[src/rtl/vend_apb_cfg_master_if.sv]
// Command/response channel and APB3 bus bundle for the vending config master.
// The master modport is the initiator; the slave modport is everything around it.
interface vend_apb_cfg_master_if #(
    parameter int ADDR_W = 32,
    parameter int DATA_W = 32
);
    logic              cmd_valid;
    logic              cmd_ready;
    logic              cmd_write;
    logic [ADDR_W-1:0] cmd_addr;
    logic [DATA_W-1:0] cmd_wdata;
    logic              rsp_valid;
    logic              rsp_ready;
    logic [DATA_W-1:0] rsp_rdata;
    logic              rsp_err;
    logic              rsp_timeout;
    logic [ADDR_W-1:0] paddr;
    logic              psel;
    logic              penable;
    logic              pwrite;
    logic [DATA_W-1:0] pwdata;
    logic [DATA_W-1:0] prdata;
    logic              pready;
    logic              pslverr;

    modport master (
        input  cmd_valid, cmd_write, cmd_addr, cmd_wdata, rsp_ready,
        input  prdata, pready, pslverr,
        output cmd_ready, rsp_valid, rsp_rdata, rsp_err, rsp_timeout,
        output paddr, psel, penable, pwrite, pwdata
    );

    modport slave (
        output cmd_valid, cmd_write, cmd_addr, cmd_wdata, rsp_ready,
        output prdata, pready, pslverr,
        input  cmd_ready, rsp_valid, rsp_rdata, rsp_err, rsp_timeout,
        input  paddr, psel, penable, pwrite, pwdata
    );
endinterface

[src/rtl/vend_apb_cfg_master.sv]
// APB3 initiator running one read/write config transfer per command, with a
// bounded wait-state timeout and a held response channel.
module vend_apb_cfg_master #(
    parameter int ADDR_W  = 32,
    parameter int DATA_W  = 32,
    parameter int TIMEOUT = 16
) (
    input logic                   pclk,
    input logic                   prst,
    vend_apb_cfg_master_if.master bus
);
    typedef enum logic [1:0] {S_IDLE, S_SETUP, S_ACCESS, S_RESP} state_t;

    // Value of the wait counter on the last ACCESS cycle allowed before abort.
    localparam logic [7:0] WAIT_LAST = 8'(TIMEOUT - 1);

    state_t            state;
    state_t            state_nxt;
    logic [7:0]        wait_cnt;
    logic [ADDR_W-1:0] paddr_q;
    logic              pwrite_q;
    logic [DATA_W-1:0] pwdata_q;
    logic [DATA_W-1:0] rdata_q;
    logic              err_q;
    logic              tmo_q;
    logic              access_done;
    logic              access_tmo;

    always_comb begin
        access_done = (state == S_ACCESS) && bus.pready;
        access_tmo  = (state == S_ACCESS) && !bus.pready && (wait_cnt == WAIT_LAST);
    end

    always_comb begin
        state_nxt = state;
        case (state)
            S_IDLE:   if (bus.cmd_valid) state_nxt = S_SETUP;
            S_SETUP:  state_nxt = S_ACCESS;
            S_ACCESS: if (access_done || access_tmo) state_nxt = S_RESP;
            S_RESP:   if (bus.rsp_ready) state_nxt = S_IDLE;
            default:  state_nxt = S_IDLE;
        endcase
    end

    always_ff @(posedge pclk or posedge prst) begin
        if (prst) state <= S_IDLE;
        else      state <= state_nxt;
    end

    always_ff @(posedge pclk or posedge prst) begin
        if (prst) begin
            paddr_q  <= '0;
            pwrite_q <= 1'b0;
            pwdata_q <= '0;
            rdata_q  <= '0;
            err_q    <= 1'b0;
            tmo_q    <= 1'b0;
            wait_cnt <= '0;
        end else begin
            case (state)
                S_IDLE: begin
                    if (bus.cmd_valid) begin
                        paddr_q  <= bus.cmd_addr;
                        pwrite_q <= bus.cmd_write;
                        pwdata_q <= bus.cmd_wdata;
                        wait_cnt <= '0;
                    end
                end
                S_ACCESS: begin
                    // pready on the final allowed cycle still completes normally.
                    if (bus.pready) begin
                        rdata_q <= (!pwrite_q && !bus.pslverr) ? bus.prdata : '0;
                        err_q   <= bus.pslverr;
                        tmo_q   <= 1'b0;
                    end else if (access_tmo) begin
                        rdata_q <= '0;
                        err_q   <= 1'b1;
                        tmo_q   <= 1'b1;
                    end else begin
                        wait_cnt <= wait_cnt + 8'd1;
                    end
                end
                default: ;
            endcase
        end
    end

    // cmd_ready is gated by prst so nothing is accepted while reset is held.
    assign bus.cmd_ready   = (state == S_IDLE) && !prst;
    assign bus.psel        = (state == S_SETUP) || (state == S_ACCESS);
    assign bus.penable     = (state == S_ACCESS);
    assign bus.paddr       = paddr_q;
    assign bus.pwrite      = pwrite_q;
    assign bus.pwdata      = pwdata_q;
    assign bus.rsp_valid   = (state == S_RESP);
    assign bus.rsp_rdata   = rdata_q;
    assign bus.rsp_err     = err_q;
    assign bus.rsp_timeout = tmo_q;
endmodule

[src/flat_wrapper.sv]
// flat-port wrapper written by rule: the top's interface ports become plain ports
module vend_apb_cfg_master_flat 
#(
    parameter int ADDR_W  = 32,
    parameter int DATA_W  = 32,
    parameter int TIMEOUT = 16
)
  (pclk, prst, bus_cmd_valid, bus_cmd_write, bus_cmd_addr, bus_cmd_wdata, bus_rsp_ready, bus_prdata, bus_pready, bus_pslverr, bus_cmd_ready, bus_rsp_valid, bus_rsp_rdata, bus_rsp_err, bus_rsp_timeout, bus_paddr, bus_psel, bus_penable, bus_pwrite, bus_pwdata);
  vend_apb_cfg_master_if #(.ADDR_W(ADDR_W), .DATA_W(DATA_W)) bus_i ();
  input logic pclk;
  input logic prst;
  input wire logic [$bits(bus_i.cmd_valid)-1:0] bus_cmd_valid;
  input wire logic [$bits(bus_i.cmd_write)-1:0] bus_cmd_write;
  input wire logic [$bits(bus_i.cmd_addr)-1:0] bus_cmd_addr;
  input wire logic [$bits(bus_i.cmd_wdata)-1:0] bus_cmd_wdata;
  input wire logic [$bits(bus_i.rsp_ready)-1:0] bus_rsp_ready;
  input wire logic [$bits(bus_i.prdata)-1:0] bus_prdata;
  input wire logic [$bits(bus_i.pready)-1:0] bus_pready;
  input wire logic [$bits(bus_i.pslverr)-1:0] bus_pslverr;
  output wire logic [$bits(bus_i.cmd_ready)-1:0] bus_cmd_ready;
  output wire logic [$bits(bus_i.rsp_valid)-1:0] bus_rsp_valid;
  output wire logic [$bits(bus_i.rsp_rdata)-1:0] bus_rsp_rdata;
  output wire logic [$bits(bus_i.rsp_err)-1:0] bus_rsp_err;
  output wire logic [$bits(bus_i.rsp_timeout)-1:0] bus_rsp_timeout;
  output wire logic [$bits(bus_i.paddr)-1:0] bus_paddr;
  output wire logic [$bits(bus_i.psel)-1:0] bus_psel;
  output wire logic [$bits(bus_i.penable)-1:0] bus_penable;
  output wire logic [$bits(bus_i.pwrite)-1:0] bus_pwrite;
  output wire logic [$bits(bus_i.pwdata)-1:0] bus_pwdata;
  assign bus_i.cmd_valid = bus_cmd_valid;
  assign bus_i.cmd_write = bus_cmd_write;
  assign bus_i.cmd_addr = bus_cmd_addr;
  assign bus_i.cmd_wdata = bus_cmd_wdata;
  assign bus_i.rsp_ready = bus_rsp_ready;
  assign bus_i.prdata = bus_prdata;
  assign bus_i.pready = bus_pready;
  assign bus_i.pslverr = bus_pslverr;
  assign bus_cmd_ready = bus_i.cmd_ready;
  assign bus_rsp_valid = bus_i.rsp_valid;
  assign bus_rsp_rdata = bus_i.rsp_rdata;
  assign bus_rsp_err = bus_i.rsp_err;
  assign bus_rsp_timeout = bus_i.rsp_timeout;
  assign bus_paddr = bus_i.paddr;
  assign bus_psel = bus_i.psel;
  assign bus_penable = bus_i.penable;
  assign bus_pwrite = bus_i.pwrite;
  assign bus_pwdata = bus_i.pwdata;
  vend_apb_cfg_master #(.ADDR_W(ADDR_W), .DATA_W(DATA_W), .TIMEOUT(TIMEOUT)) u_core (.pclk(pclk), .prst(prst), .bus(bus_i));
endmodule
[config.mk]
export PLATFORM = ihp-sg13g2
export DESIGN_NAME = vend_apb_cfg_master_flat
export DESIGN_NICKNAME = d
export VERILOG_FILES = /design/src/rtl/vend_apb_cfg_master_if.sv /design/src/rtl/vend_apb_cfg_master.sv /design/src/flat_wrapper.sv
export SDC_FILE = /design/constraint.sdc
export NUM_CORES = 1
export LEC_CHECK = 0
export BUFFER_PORTS_ARGS = -buffer_cell sg13g2_buf_4
export CORE_UTILIZATION = 40
export CTS_CLUSTER_DIAMETER = 80
export CTS_CLUSTER_SIZE = 5
export DETAILED_ROUTE_END_ITERATION = 12
export GPL_TIMING_DRIVEN = 0
export PLACE_DENSITY = 0.69
export SLEW_MARGIN = 20
export SYNTH_ARGS = -nofsm -noshare
export SYNTH_HDL_FRONTEND = slang
export SYNTH_SLANG_ARGS = --single-unit
[constraint.sdc]
create_clock -name pclk -period 4.3 [get_ports pclk]
set_input_delay 0.86 -clock pclk [delete_from_list [all_inputs] [get_ports pclk]]
set_output_delay 0.86 -clock pclk [all_outputs]
set_load 0.01 [all_outputs]
==> qor.yml, run 1 <==
worst-path-buf-inv: 2
synth_area_um2: 7956
yosys_warnings: 1
wl_per_cell_um: 32.65
finalCritPeriodShare_pct: 46.44
hpwl_um: 15210
path_cells: "buf_4, nor3_1, buf_4"
ctsResizeCount: 0
fp-row-count: 36
drv_fanout: 1
grt.overflow.total: 0
crit_slowest_cell: "buf_4"
ant_nets: 0
metal2_length_um: 10150
cts_tree: "built"
finalHoldViolCount: 0
tightest_slew_ns: 0.3995
clock_skew_ns: 0.003724
clkSlewWorstSetupHoldPaths_ns: 0.03
dieWidth_um: 176.0
via_count: 3101
yosysTopAreaCellShare_pct: 67.12
synth_nets: 409
wl_metal4_um: 73
worstSetupEndpointType: "output pin"
cts_root_buf: "buf_8"
die_h_um: 176.0
setup_viol: 0
coreArea_um2: 19140
p_leak_nw: 570.2
ys_ff_latch: 109
finalCriticalPeriod_ns: 1.997
drive_above_1_share_pct: 42.88
critPathMaxFanout: 2
io_pins: 206
cts_setup_buffers: 0
rr_startpoint: "u_core.state[0]"
status: "finished with violations"
worst-setup-path-type: "input pin to output pin"
synth_cells: 306
antenna_found_initial: 0
r2r_slack_ns: 2.92
route.detailed.drc: 0
yosysMostFrequentCell: "dfrbpq_1"
cp.arrival_ns: 1.14
place_ws_ns: 2.260
holdPathEnd: "u_core.bus.rsp_timeout"
crit_family: "buffers and inverters"
port_buffers: 205
clock_path_buffers: 2
irDropWorstVdd_mv: 3.375
slew_headroom_pct: 84.07
hold_path_class: "flip-flop to flip-flop"
clock_latency_ns: 0.29
finalSetupTns_ns: 0
violations: "max-fanout violations"
crit_top_cell: "buf_4"
synth_top_area_cell: "dfrbpq_1"
synth_commonest_cells: "dfrbpq_1, mux2_1, and2_1"
rsz0062_at_grt: "no"
fin_util_pct: 62.30
nets: 664
worstHoldPathCells: 2
worst_slack_ns: 2.303
start_util_pct: 41.57
drtIter0Drc: 100
crit_path_max_incr_delay_ns: 0.13
holdBufCountCts: 0
syn_avg_cell_area_um2: 26.00
yosysSeqAreaShare_pct: 67.12
gr-usage-all-layers_pct: 7.976
whs_ns: 0.2852
drt_wl_total_um: 18350
maxCapViolCount: 0
r2r_end: "u_core.bus.rsp_rdata[21]"
min_from: "u_core.bus.rsp_timeout"
startpoint_type: "input pin"
drv_slew: 0
grt_pass1_wl_um: 27060
syn_to_final_growth_pct: 49.85
numCtsBuffers: 17
ys_top_cells_by_area: "dfrbpq_1, mux2_1, a21o_1, and2_1, buf_2"
drt-vias-per-instance: 5.518
htree_levels: 4
die_area_um2: 30990
p_per_area_nw_per_um2: 356.1
first_pass_iters: 4
max_freq_ghz: 0.5007
diodes: 0
taps: 0
grt_pass1_vias: 3496
dr_wl_metal3_um: 8130
cp.required_ns: 3.44
grt_start_max_net_pins: 17
place.gp.congestion: 0.5827
r2r.worst_path.cells: 6
cts_sinks: 109
ys.flop_type: "dfrbpq_1"
synth_cell_type_count: 28
==> routing by layer <==
metal | track usage [%] | vias to the layer above | share of wire (%)
Metal5 | 0 | - | 0
Metal4 | 0 | 0 | 0.40
Metal3 | 12.53 | 15 | 44
Metal2 | 20.20 | 1418 | 55
Metal1 | - | 1668 | -
==> cell families after synthesis <==
family	Yosys count	synth area share (%)
flip-flops	109	67.12
multiplexers	67	15.28
AND/OR/NAND/NOR	64	7.594
AO/OA/AOI/OAI	42	6.339
buffers and inverters	20	2.942
XOR/XNOR	4	0.7298
==> state kept, by name (all words and copies together) (netlist names) <==
| name | flops |
|---|---|
| u_core.bus.paddr | 32 |
| u_core.bus.pwdata | 32 |
| u_core.bus.rsp_rdata | 32 |
| u_core.wait_cnt | 8 |
| u_core.state | 2 |
| u_core.bus.pwrite | 1 |
| u_core.bus.rsp_err | 1 |
| u_core.bus.rsp_timeout | 1 |
==> tightest hold or removal path, delay by kind of cell (launching register included) <==
kind            cells  cell delay (ns)
flops               1             0.18
compound gates      2             0.08
==> worst max path at each step <==
| stage | startpoint | to | slack, ns | depth (start not counted) |
|---|---|---|---|---|
| after floorplan | prst | u_core.bus.paddr[0] | 1.36 | 1 |
| after global placement | prst | u_core.bus.pwdata[1] | 0.62 | 2 |
| after detailed placement | prst | u_core.bus.paddr[26] | 2.26 | 6 |
| after CTS | prst | bus_cmd_ready | 2.30 | 3 |
| after global routing | prst | bus_cmd_ready | 2.28 | 3 |
| final | prst | bus_cmd_ready | 2.30 | 3 |
==> cell type report <==
type                    count  area, um2
plain buffers              15      201.4
repair buffers            236       3201
multi-input cells         177       2382
clock inverters             3      16.33
clock buffers              17      749.3
flip-flops and latches    109       5340
fillers                   906       7216
inverters                   5      32.66
==> through the flow <==
stage	instances	power, mW	instance area, um2
2_1_floorplan	306	2.673	7956
3_3_place_gp	511	3.411	10930
3_5_place_dp	542	3.441	11160
4_1_cts	562	4.296	11920
5_1_grt	562	4.424	11920
6_report	562	4.245	11920
==> cells in the final DEF (no fill, tap or decap), types with 3 or more instances in the layout <==
cell,instances
mux2_1,67
dfrbpq_1,109
xnor2_1,3
buf_2,8
buf_1,31
nand2_1,3
inv_1,7
nand2b_1,3
buf_8,4
nor2_1,8
buf_16,16
nor3_1,3
buf_4,209
and2_1,35
a21oi_1,6
nor4_1,3
a21o_1,32
==> where the power goes <==
part | switching [mW] | internal (mW)
Sequential | 0.175 | 2.03
Combinational | 0.427 | 0.769
Clock | 0.284 | 0.558
Power figures use the tool's default switching activity.
==> inputs of run 2 (changes only) <==
--- a/config.mk
+++ b/config.mk
@@ -5,13 +5,14 @@
 export SDC_FILE = /design/constraint.sdc
 export NUM_CORES = 1
 export LEC_CHECK = 0
+export ABC_AREA = 1
 export BUFFER_PORTS_ARGS = -buffer_cell sg13g2_buf_4
 export CORE_UTILIZATION = 40
 export CTS_CLUSTER_DIAMETER = 80
 export CTS_CLUSTER_SIZE = 5
 export DETAILED_ROUTE_END_ITERATION = 12
 export GPL_TIMING_DRIVEN = 0
-export PLACE_DENSITY = 0.69
+export PLACE_DENSITY = 0.72
 export SLEW_MARGIN = 20
 export SYNTH_ARGS = -nofsm -noshare
 export SYNTH_HDL_FRONTEND = slang
==> constraint.sdc (replaced) <==
create_clock -name pclk -period 1.81 [get_ports pclk]
set_input_delay 0.362 -clock pclk [delete_from_list [all_inputs] [get_ports pclk]]
set_output_delay 0.362 -clock pclk [all_outputs]
set_load 0.01 [all_outputs]
==> run 2 against run 1 <==
  * The run still ends with max-fanout violations unresolved
  * Sequential share of layout area down 0.88 points
  * Area after synthesis up 2.4%
  * Register-to-register slack worse by 2.7 ns
  * Global-route usage up 0.41 points
  * Sequential cell count unchanged
  * Clock-buffer cell count unchanged
==> qor.yml, run 2 <==
hpwl_um: 16040  # +5.5%
port_buffers: 205  # unchanged
ys_ff_latch: 109  # unchanged
metal2_length_um: 10350  # +2.0%
synth_cells: 363  # +19%
crit_slowest_cell: "dfrbpq_1"
postLayoutCellArea_um2: 12160  # +2.0%
tightest_slew_ns: 0.3404  # -0.05909 ns
syn_to_final_growth_pct: 49.26
taps: 0  # unchanged
violations: "max-fanout violations"
busiest_layer: "Metal2"
wl_per_cell_um: 30.96  # -5.2%
setup_viol: 0  # unchanged
wl_metal4_um: 80  # +9.6%
worst-path-buf-inv: 4  # +2
dr_wl_metal3_um: 8918  # +9.7%
crit_top_cell: "nand2_2"
drv_slew: 0  # unchanged
yosys_warnings: 1  # unchanged
htree_levels: 4  # unchanged
first_pass_iters: 4  # unchanged
place.gp.congestion: 0.5925  # +1.7%
die_h_um: 177.7  # +0.95%
fillers: 964  # +6.4%
maxCapViolCount: 0  # unchanged
grt_pass1_vias: 3876  # +11%
gr-usage-metal4_pct: 0  # unchanged
clkSlewWorstSetupHoldPaths_ns: 0.03  # about the same
start_util_pct: 41.00  # -0.57 points
clock_latency_ns: 0.30  # about the same
coreArea_um2: 19870  # +3.8%
critPathMaxFanout: 8  # +6
path_cells: "nand2_2, nor3_2, nand2_2, nand2_1, nand2_2, inv_8, buf_2, buf_8, buf_1, nand3_1, o21ai_1"
drt-vias-per-instance: 5.514  # about the same
hold_path_class: "input pin to flip-flop"
gr-usage-all-layers_pct: 8.390  # +0.41 points
synth_cell_type_count: 19  # -32%
crit_path_max_incr_delay_ns: 0.22  # +0.09 ns
crit_family: "simple AND/OR/NAND/NOR gates"
dieWidth_um: 177.7  # +0.95%
ant_nets: 0  # unchanged
worstSetupEndpointType: "flip-flop"
drive_above_1_share_pct: 39.36  # -3.5 points
status: "finished with violations"
antenna_found_initial: 0  # unchanged
drt_wl_total_um: 19350  # +5.5%
p_per_area_nw_per_um2: 823.4  # +130%
final_cell_mix: "buf_4, dfrbpq_1, mux2_1"
finalCritPeriodShare_pct: 87.80
clock_path_buffers: 2  # unchanged
clock_skew_ns: 0.004519  # +0.0007951 ns
irDropWorstVdd_mv: 10.55  # +210%
drtIter0Drc: 177  # +77%
cts_tree: "built"
fp-row-count: 37  # +2.8%
io_pins: 206  # unchanged
dpl_cell_area_um2: 11390  # +2.1%
cp.required_ns: 1.97  # -1.47 ns
diodes: 0  # unchanged
grtUsagemetal2_pct: 20.53  # +0.33 points
synth_area_um2: 8147  # +2.4%
ys.flop_type: "dfrbpq_1"
cts_setup_buffers: 0  # unchanged
ys_top_cells_by_area: "dfrbpq_1, mux2_1, nand3_1, o21ai_1, inv_1"
grt.overflow.total: 0  # unchanged
drv_fanout: 1  # unchanged
worst-setup-path-type: "flip-flop to flip-flop"
max_freq_ghz: 0.6292
syn_avg_cell_area_um2: 22.44  # -14%
yosysMostFrequentCell: "dfrbpq_1"
synth_top_area_cell: "dfrbpq_1"
synth_nets: 466  # +14%
grt_pass1_wl_um: 29110  # +7.6%
grt_start_max_net_pins: 17  # unchanged
yosysTopAreaCellShare_pct: 65.55  # -1.6 points
place_ws_ns: 0.1225  # -2.138 ns
die_area_um2: 31580  # +1.9%
yosysSeqAreaShare_pct: 65.55  # -1.6 points
nets: 727  # +9.5%
finalCriticalPeriod_ns: 1.589
p_leak_nw: 599.6  # +5.2%
final_common_cell: "buf_4"
route.detailed.drc: 0  # unchanged
rsz0062_at_grt: "no"
worst_slack_ns: 0.2208  # -2.082 ns
slew_headroom_pct: 86.42  # +2.4 points
synth_commonest_cells: "dfrbpq_1, mux2_1, inv_1"
via_count: 3446  # +11%
cts_root_buf: "buf_8"
finalHoldViolCount: 0  # unchanged
startpoint_type: "flip-flop"
holdBufCountCts: 0  # unchanged
cp.arrival_ns: 1.75  # +0.61 ns
cts_sinks: 109  # unchanged
numCtsBuffers: 17  # unchanged
grtUsagemetal3_pct: 13.71  # +1.2 points
-- run 2: cell count changes after synthesis, moves of 4 or more --
cell	previous run	this run
a21o_1	32	0
nand2_2	0	4
o21ai_1	2	37
nand3_1	2	37
inv_1	4	48
nand2_1	3	14
and2_1	35	0
-- run 2: timing repair --
item | CTS | global route
gates resized for setup | 0 | 1
endpoints found under the setup margin | 0 | 3
endpoints found under the hold margin | 0 | 0
-- run 2: logic make-up (layout without fill, tap and decap cells) --
logic type | after synthesis | count (layout) | share of synthesized area [%]
buf+inv | 67 | 329 | 6.659
xor+xnor | 1 | 1 | 0.1782
flops | 109 | 109 | 65.55
simple gates | 74 | 74 | 7.884
compound gates | 47 | 47 | 5.256
mux | 65 | 65 | 14.48
-- run 2: power breakdown --
part | total [mW] | switching [mW] | internal, mW
Combinational | 2.92 | 1.14 | 1.78
Sequential | 5.09 | 0.397 | 4.70
Clock | 2.00 | 0.671 | 1.33
Total | 10.0 | 2.20 | 7.81
-- run 2: metal layers --
metal / share of wire [%] / vias up
Metal5: 0 / -
Metal1: - / 1824
Metal2: 53 / 1594
Metal4: 0.41 / 0
Metal3: 46 / 28
-- run 2: final cells by class --
cell class | count | area [um2] | share of cell area, %
Buffer | 18 | 263.1 | 2.164
Sequential cell | 109 | 5340 | 43.91
Inverter | 49 | 281.2 | 2.313
Multi-Input combinational cell | 187 | 2264 | 18.62
Clock inverter | 3 | 16.33 | 0.1343
Timing Repair Buffer | 242 | 3246 | 26.69
Clock buffer | 17 | 749.3 | 6.162
-- run 2: worst register-to-register path, stage by stage (launching register included) --
cell and delay (ns):
dfrbpq_1 0.22, nand2_2 0.10, nor3_2 0.17, nand2_2 0.09, nand2_1 0.05, nand2_2 0.12
inv_8 0.04, buf_2 0.17, buf_8 0.12, buf_1 0.17, nand3_1 0.13, o21ai_1 0.07
-- run 2: per-stage QoR --
| step | utilization (%) | hold slack, ns | instances | power, mW | setup TNS, ns |
|---|---|---|---|---|---|
| 2_1_floorplan | - | 0.2616 | 363 | 6.308 | 0 |
| 3_3_place_gp | 55.98 | 0.2748 | 568 | 7.947 | -11.05 |
| 3_5_place_dp | 57.33 | 0.2909 | 605 | 8.086 | 0 |
| 4_1_cts | 61.19 | 0.2159 | 625 | 10.12 | 0 |
| 5_1_grt | 61.19 | 0.2010 | 625 | 10.45 | 0 |
| 6_report | 61.19 | 0.2316 | 625 | 10.01 | 0 |
-- run 2: worst paths after layout --
path | from | to | slack [ns] | cells past startpoint
max reg2reg | u_core.wait_cnt[0] | u_core.bus.rsp_rdata[2] | 0.22 | 11
min reg2reg | u_core.bus.rsp_rdata[0] | u_core.bus.rsp_rdata[0] | 0.30 | 2
max in group asynchronous | prst | u_core.bus.paddr[30] | 0.79 | 5
min | bus_prdata[31] | u_core.bus.rsp_rdata[31] | 0.23 | 3
min in group asynchronous | prst | u_core.bus.rsp_rdata[30] | 0.45 | 3
max | u_core.wait_cnt[0] | u_core.bus.rsp_rdata[2] | 0.22 | 11
==> inputs of run 3 (changes only) <==
--- a/config.mk
+++ b/config.mk
@@ -5,7 +5,6 @@
 export SDC_FILE = /design/constraint.sdc
 export NUM_CORES = 1
 export LEC_CHECK = 0
-export ABC_AREA = 1
 export BUFFER_PORTS_ARGS = -buffer_cell sg13g2_buf_4
 export CORE_UTILIZATION = 40
 export CTS_CLUSTER_DIAMETER = 80
==> run 3 against run 2 <==
  * The flow still finishes with violations (max-fanout violations)
  * Via count down 10%
  * Register-to-register slack better by 0.20 ns
  * Die area down 1.9%
  * Clock power about the same
  * Utilization up 1.1 points
  * Final cell count down 9.9%
  * Setup slack better by 0.20 ns
  * Hold slack worse by 0.010 ns
  * First-iteration DRC count down 39%
  * Global-route usage down 0.44 points
  * Sequential cell count unchanged
  * Sequential share of layout area up 0.84 points
  * Largest power group unchanged
==> qor.yml, run 3 (same netlist as run 1, synthesis figures left out) <==
antenna_found_initial: 0  # unchanged
route.detailed.drc: 0  # unchanged
diodes: 0  # unchanged
grt_start_max_net_pins: 17  # unchanged
worstSetupEndpointType: "flip-flop"
clock_latency_ns: 0.29  # about the same
stdcell_count: 563  # -9.9%
nets: 665  # -8.5%
clkSlewWorstSetupHoldPaths_ns: 0.03  # about the same
coreArea_um2: 19140  # -3.7%
drt-vias-per-instance: 5.508  # -0.10%
grt_pass1_wl_um: 27240  # -6.4%
grt.overflow.total: 0  # unchanged
first_pass_iters: 4  # unchanged
clock_skew_ns: 0.001586  # -0.002933 ns
fillers: 895  # -7.2%
cp.arrival_ns: 1.57  # -0.18 ns
via_count: 3101  # -10%
p_leak_nw: 570.8  # -4.8%
htree_levels: 4  # unchanged
drtIter0Drc: 108  # -39%
finalHoldViolCount: 0  # unchanged
ctsResizeCount: 0  # unchanged
setup_viol: 0  # unchanged
gr-usage-all-layers_pct: 7.947  # -0.44 points
wl_per_cell_um: 32.23  # +4.1%
crit_path_max_incr_delay_ns: 0.36  # +0.14 ns
tightest_slew_ns: 0.4073  # +0.06683 ns
finalCritPeriodShare_pct: 76.86  # -11 points
fp-row-count: 36  # -2.7%
p_per_area_nw_per_um2: 845.5  # +2.7%
slew_headroom_pct: 83.76  # -2.7 points
drt_wl_total_um: 18150  # -6.2%
irDropWorstVdd_mv: 7.181  # -32%
ant_nets: 0  # unchanged
finalCriticalPeriod_ns: 1.391  # -0.1980 ns
cts_tree: "built"
critPathMaxFanout: 8  # unchanged
worst-setup-path-type: "flip-flop to flip-flop"
cts_root_buf: "buf_8"
cts_setup_buffers: 0  # unchanged
status: "finished with violations"
maxCapViolCount: 0  # unchanged
drive_above_1_share_pct: 42.98  # +3.6 points
dieWidth_um: 176.0  # -0.94%
cts_sinks: 109  # unchanged
hpwl_um: 15190  # -5.3%
start_util_pct: 41.57  # +0.57 points
port_buffers: 205  # unchanged
die_h_um: 176.0  # -0.94%
crit_slowest_cell: "nor4_2"
power_mw: 10.09  # +0.75%
cp.required_ns: 1.98  # about the same
taps: 0  # unchanged
max_freq_ghz: 0.7188  # +14%
final_common_cell: "buf_4"
clock_path_buffers: 2  # unchanged
holdBufCountCts: 0  # unchanged
final_cell_mix: "buf_4, dfrbpq_1, mux2_1"
numCtsBuffers: 17  # unchanged
startpoint_type: "flip-flop"
drv_fanout: 1  # unchanged
violations: "max-fanout violations"
path_cells: "nand2b_2, nor4_2, buf_8, buf_1, and2_1, a21o_1"
drv_slew: 0  # unchanged
rsz0062_at_grt: "no"
io_pins: 206  # unchanged
place.gp.congestion: 0.6089  # +2.8%
syn_to_final_growth_pct: 49.97
die_area_um2: 30990  # -1.9%
hold_path_class: "input pin to flip-flop"
grt_pass1_vias: 3554  # -8.3%
place_inst: 543  # -10%
[run 3: changes by cell type in the layout (fill, tap and decap cells not counted), sizes merged, moves of 8 or more]
cell,change
inv,-44
nand3,-35
o21ai,-35
buf,-8
nand2,-15
and2,+35
a21o,+32
[run 3: routing by layer]
metal | vias to the layer above | GRT usage, % | routed length (um)
Metal1 | 1667 | - | -
Metal2 | 1410 | 19.19 | 9612
Metal3 | 24 | 13.20 | 8456
Metal4 | 0 | 0 | 77
Metal5 | - | 0 | 0
[run 3: path summary, 6_finish.rpt]
check | start | to | slack, ns | depth (start not counted)
min | bus_rsp_ready | u_core.state[1] | 0.22 | 2
max reg2reg | u_core.state[0] | u_core.bus.rsp_rdata[19] | 0.42 | 6
max | u_core.state[0] | u_core.bus.rsp_rdata[19] | 0.42 | 6
min reg2reg | u_core.bus.rsp_err | u_core.bus.rsp_err | 0.29 | 2
max in group asynchronous | prst | u_core.bus.pwdata[20] | 0.65 | 6
min in group asynchronous | prst | u_core.bus.pwdata[28] | 0.54 | 4
[run 3: cell type report]
type | count | area [um2] | share of cell area [%]
plain buffers | 15 | 201.4 | 1.688
clock buffers | 17 | 749.3 | 6.280
clock inverters | 3 | 16.33 | 0.1369
inverters | 5 | 34.47 | 0.2889
multi-input cells | 177 | 2382 | 19.97
flip-flops and latches | 109 | 5340 | 44.75
repair buffers | 237 | 3208 | 26.89
[run 3: stage by stage]
stage	utilization, %	instance area, um2	worst slack, ns	hold slack (ns)	TNS (ns)
floorplan	-	7958	0.2856	0.2745	0
global placement	57.13	10930	-0.1198	0.2745	-11.37
detailed placement	58.34	11170	0.2855	0.2789	0
CTS	62.34	11930	0.4077	0.2065	0
finish	62.34	11930	0.4188	0.2213	0
global route	62.34	11930	0.3394	0.1980	0
[run 3: critical path, delay by kind of cell, from the launching register on]
family,cells,cell delay [ns]
flops,1,0.21
compound gates,1,0.07
simple gates,3,0.69
buf+inv,2,0.32
[run 3: power breakdown]
group	total [mW]	switching, mW	internal (mW)
combinational	2.85	1.02	1.83
clock	1.98	0.657	1.33
sequential	5.25	0.427	4.83
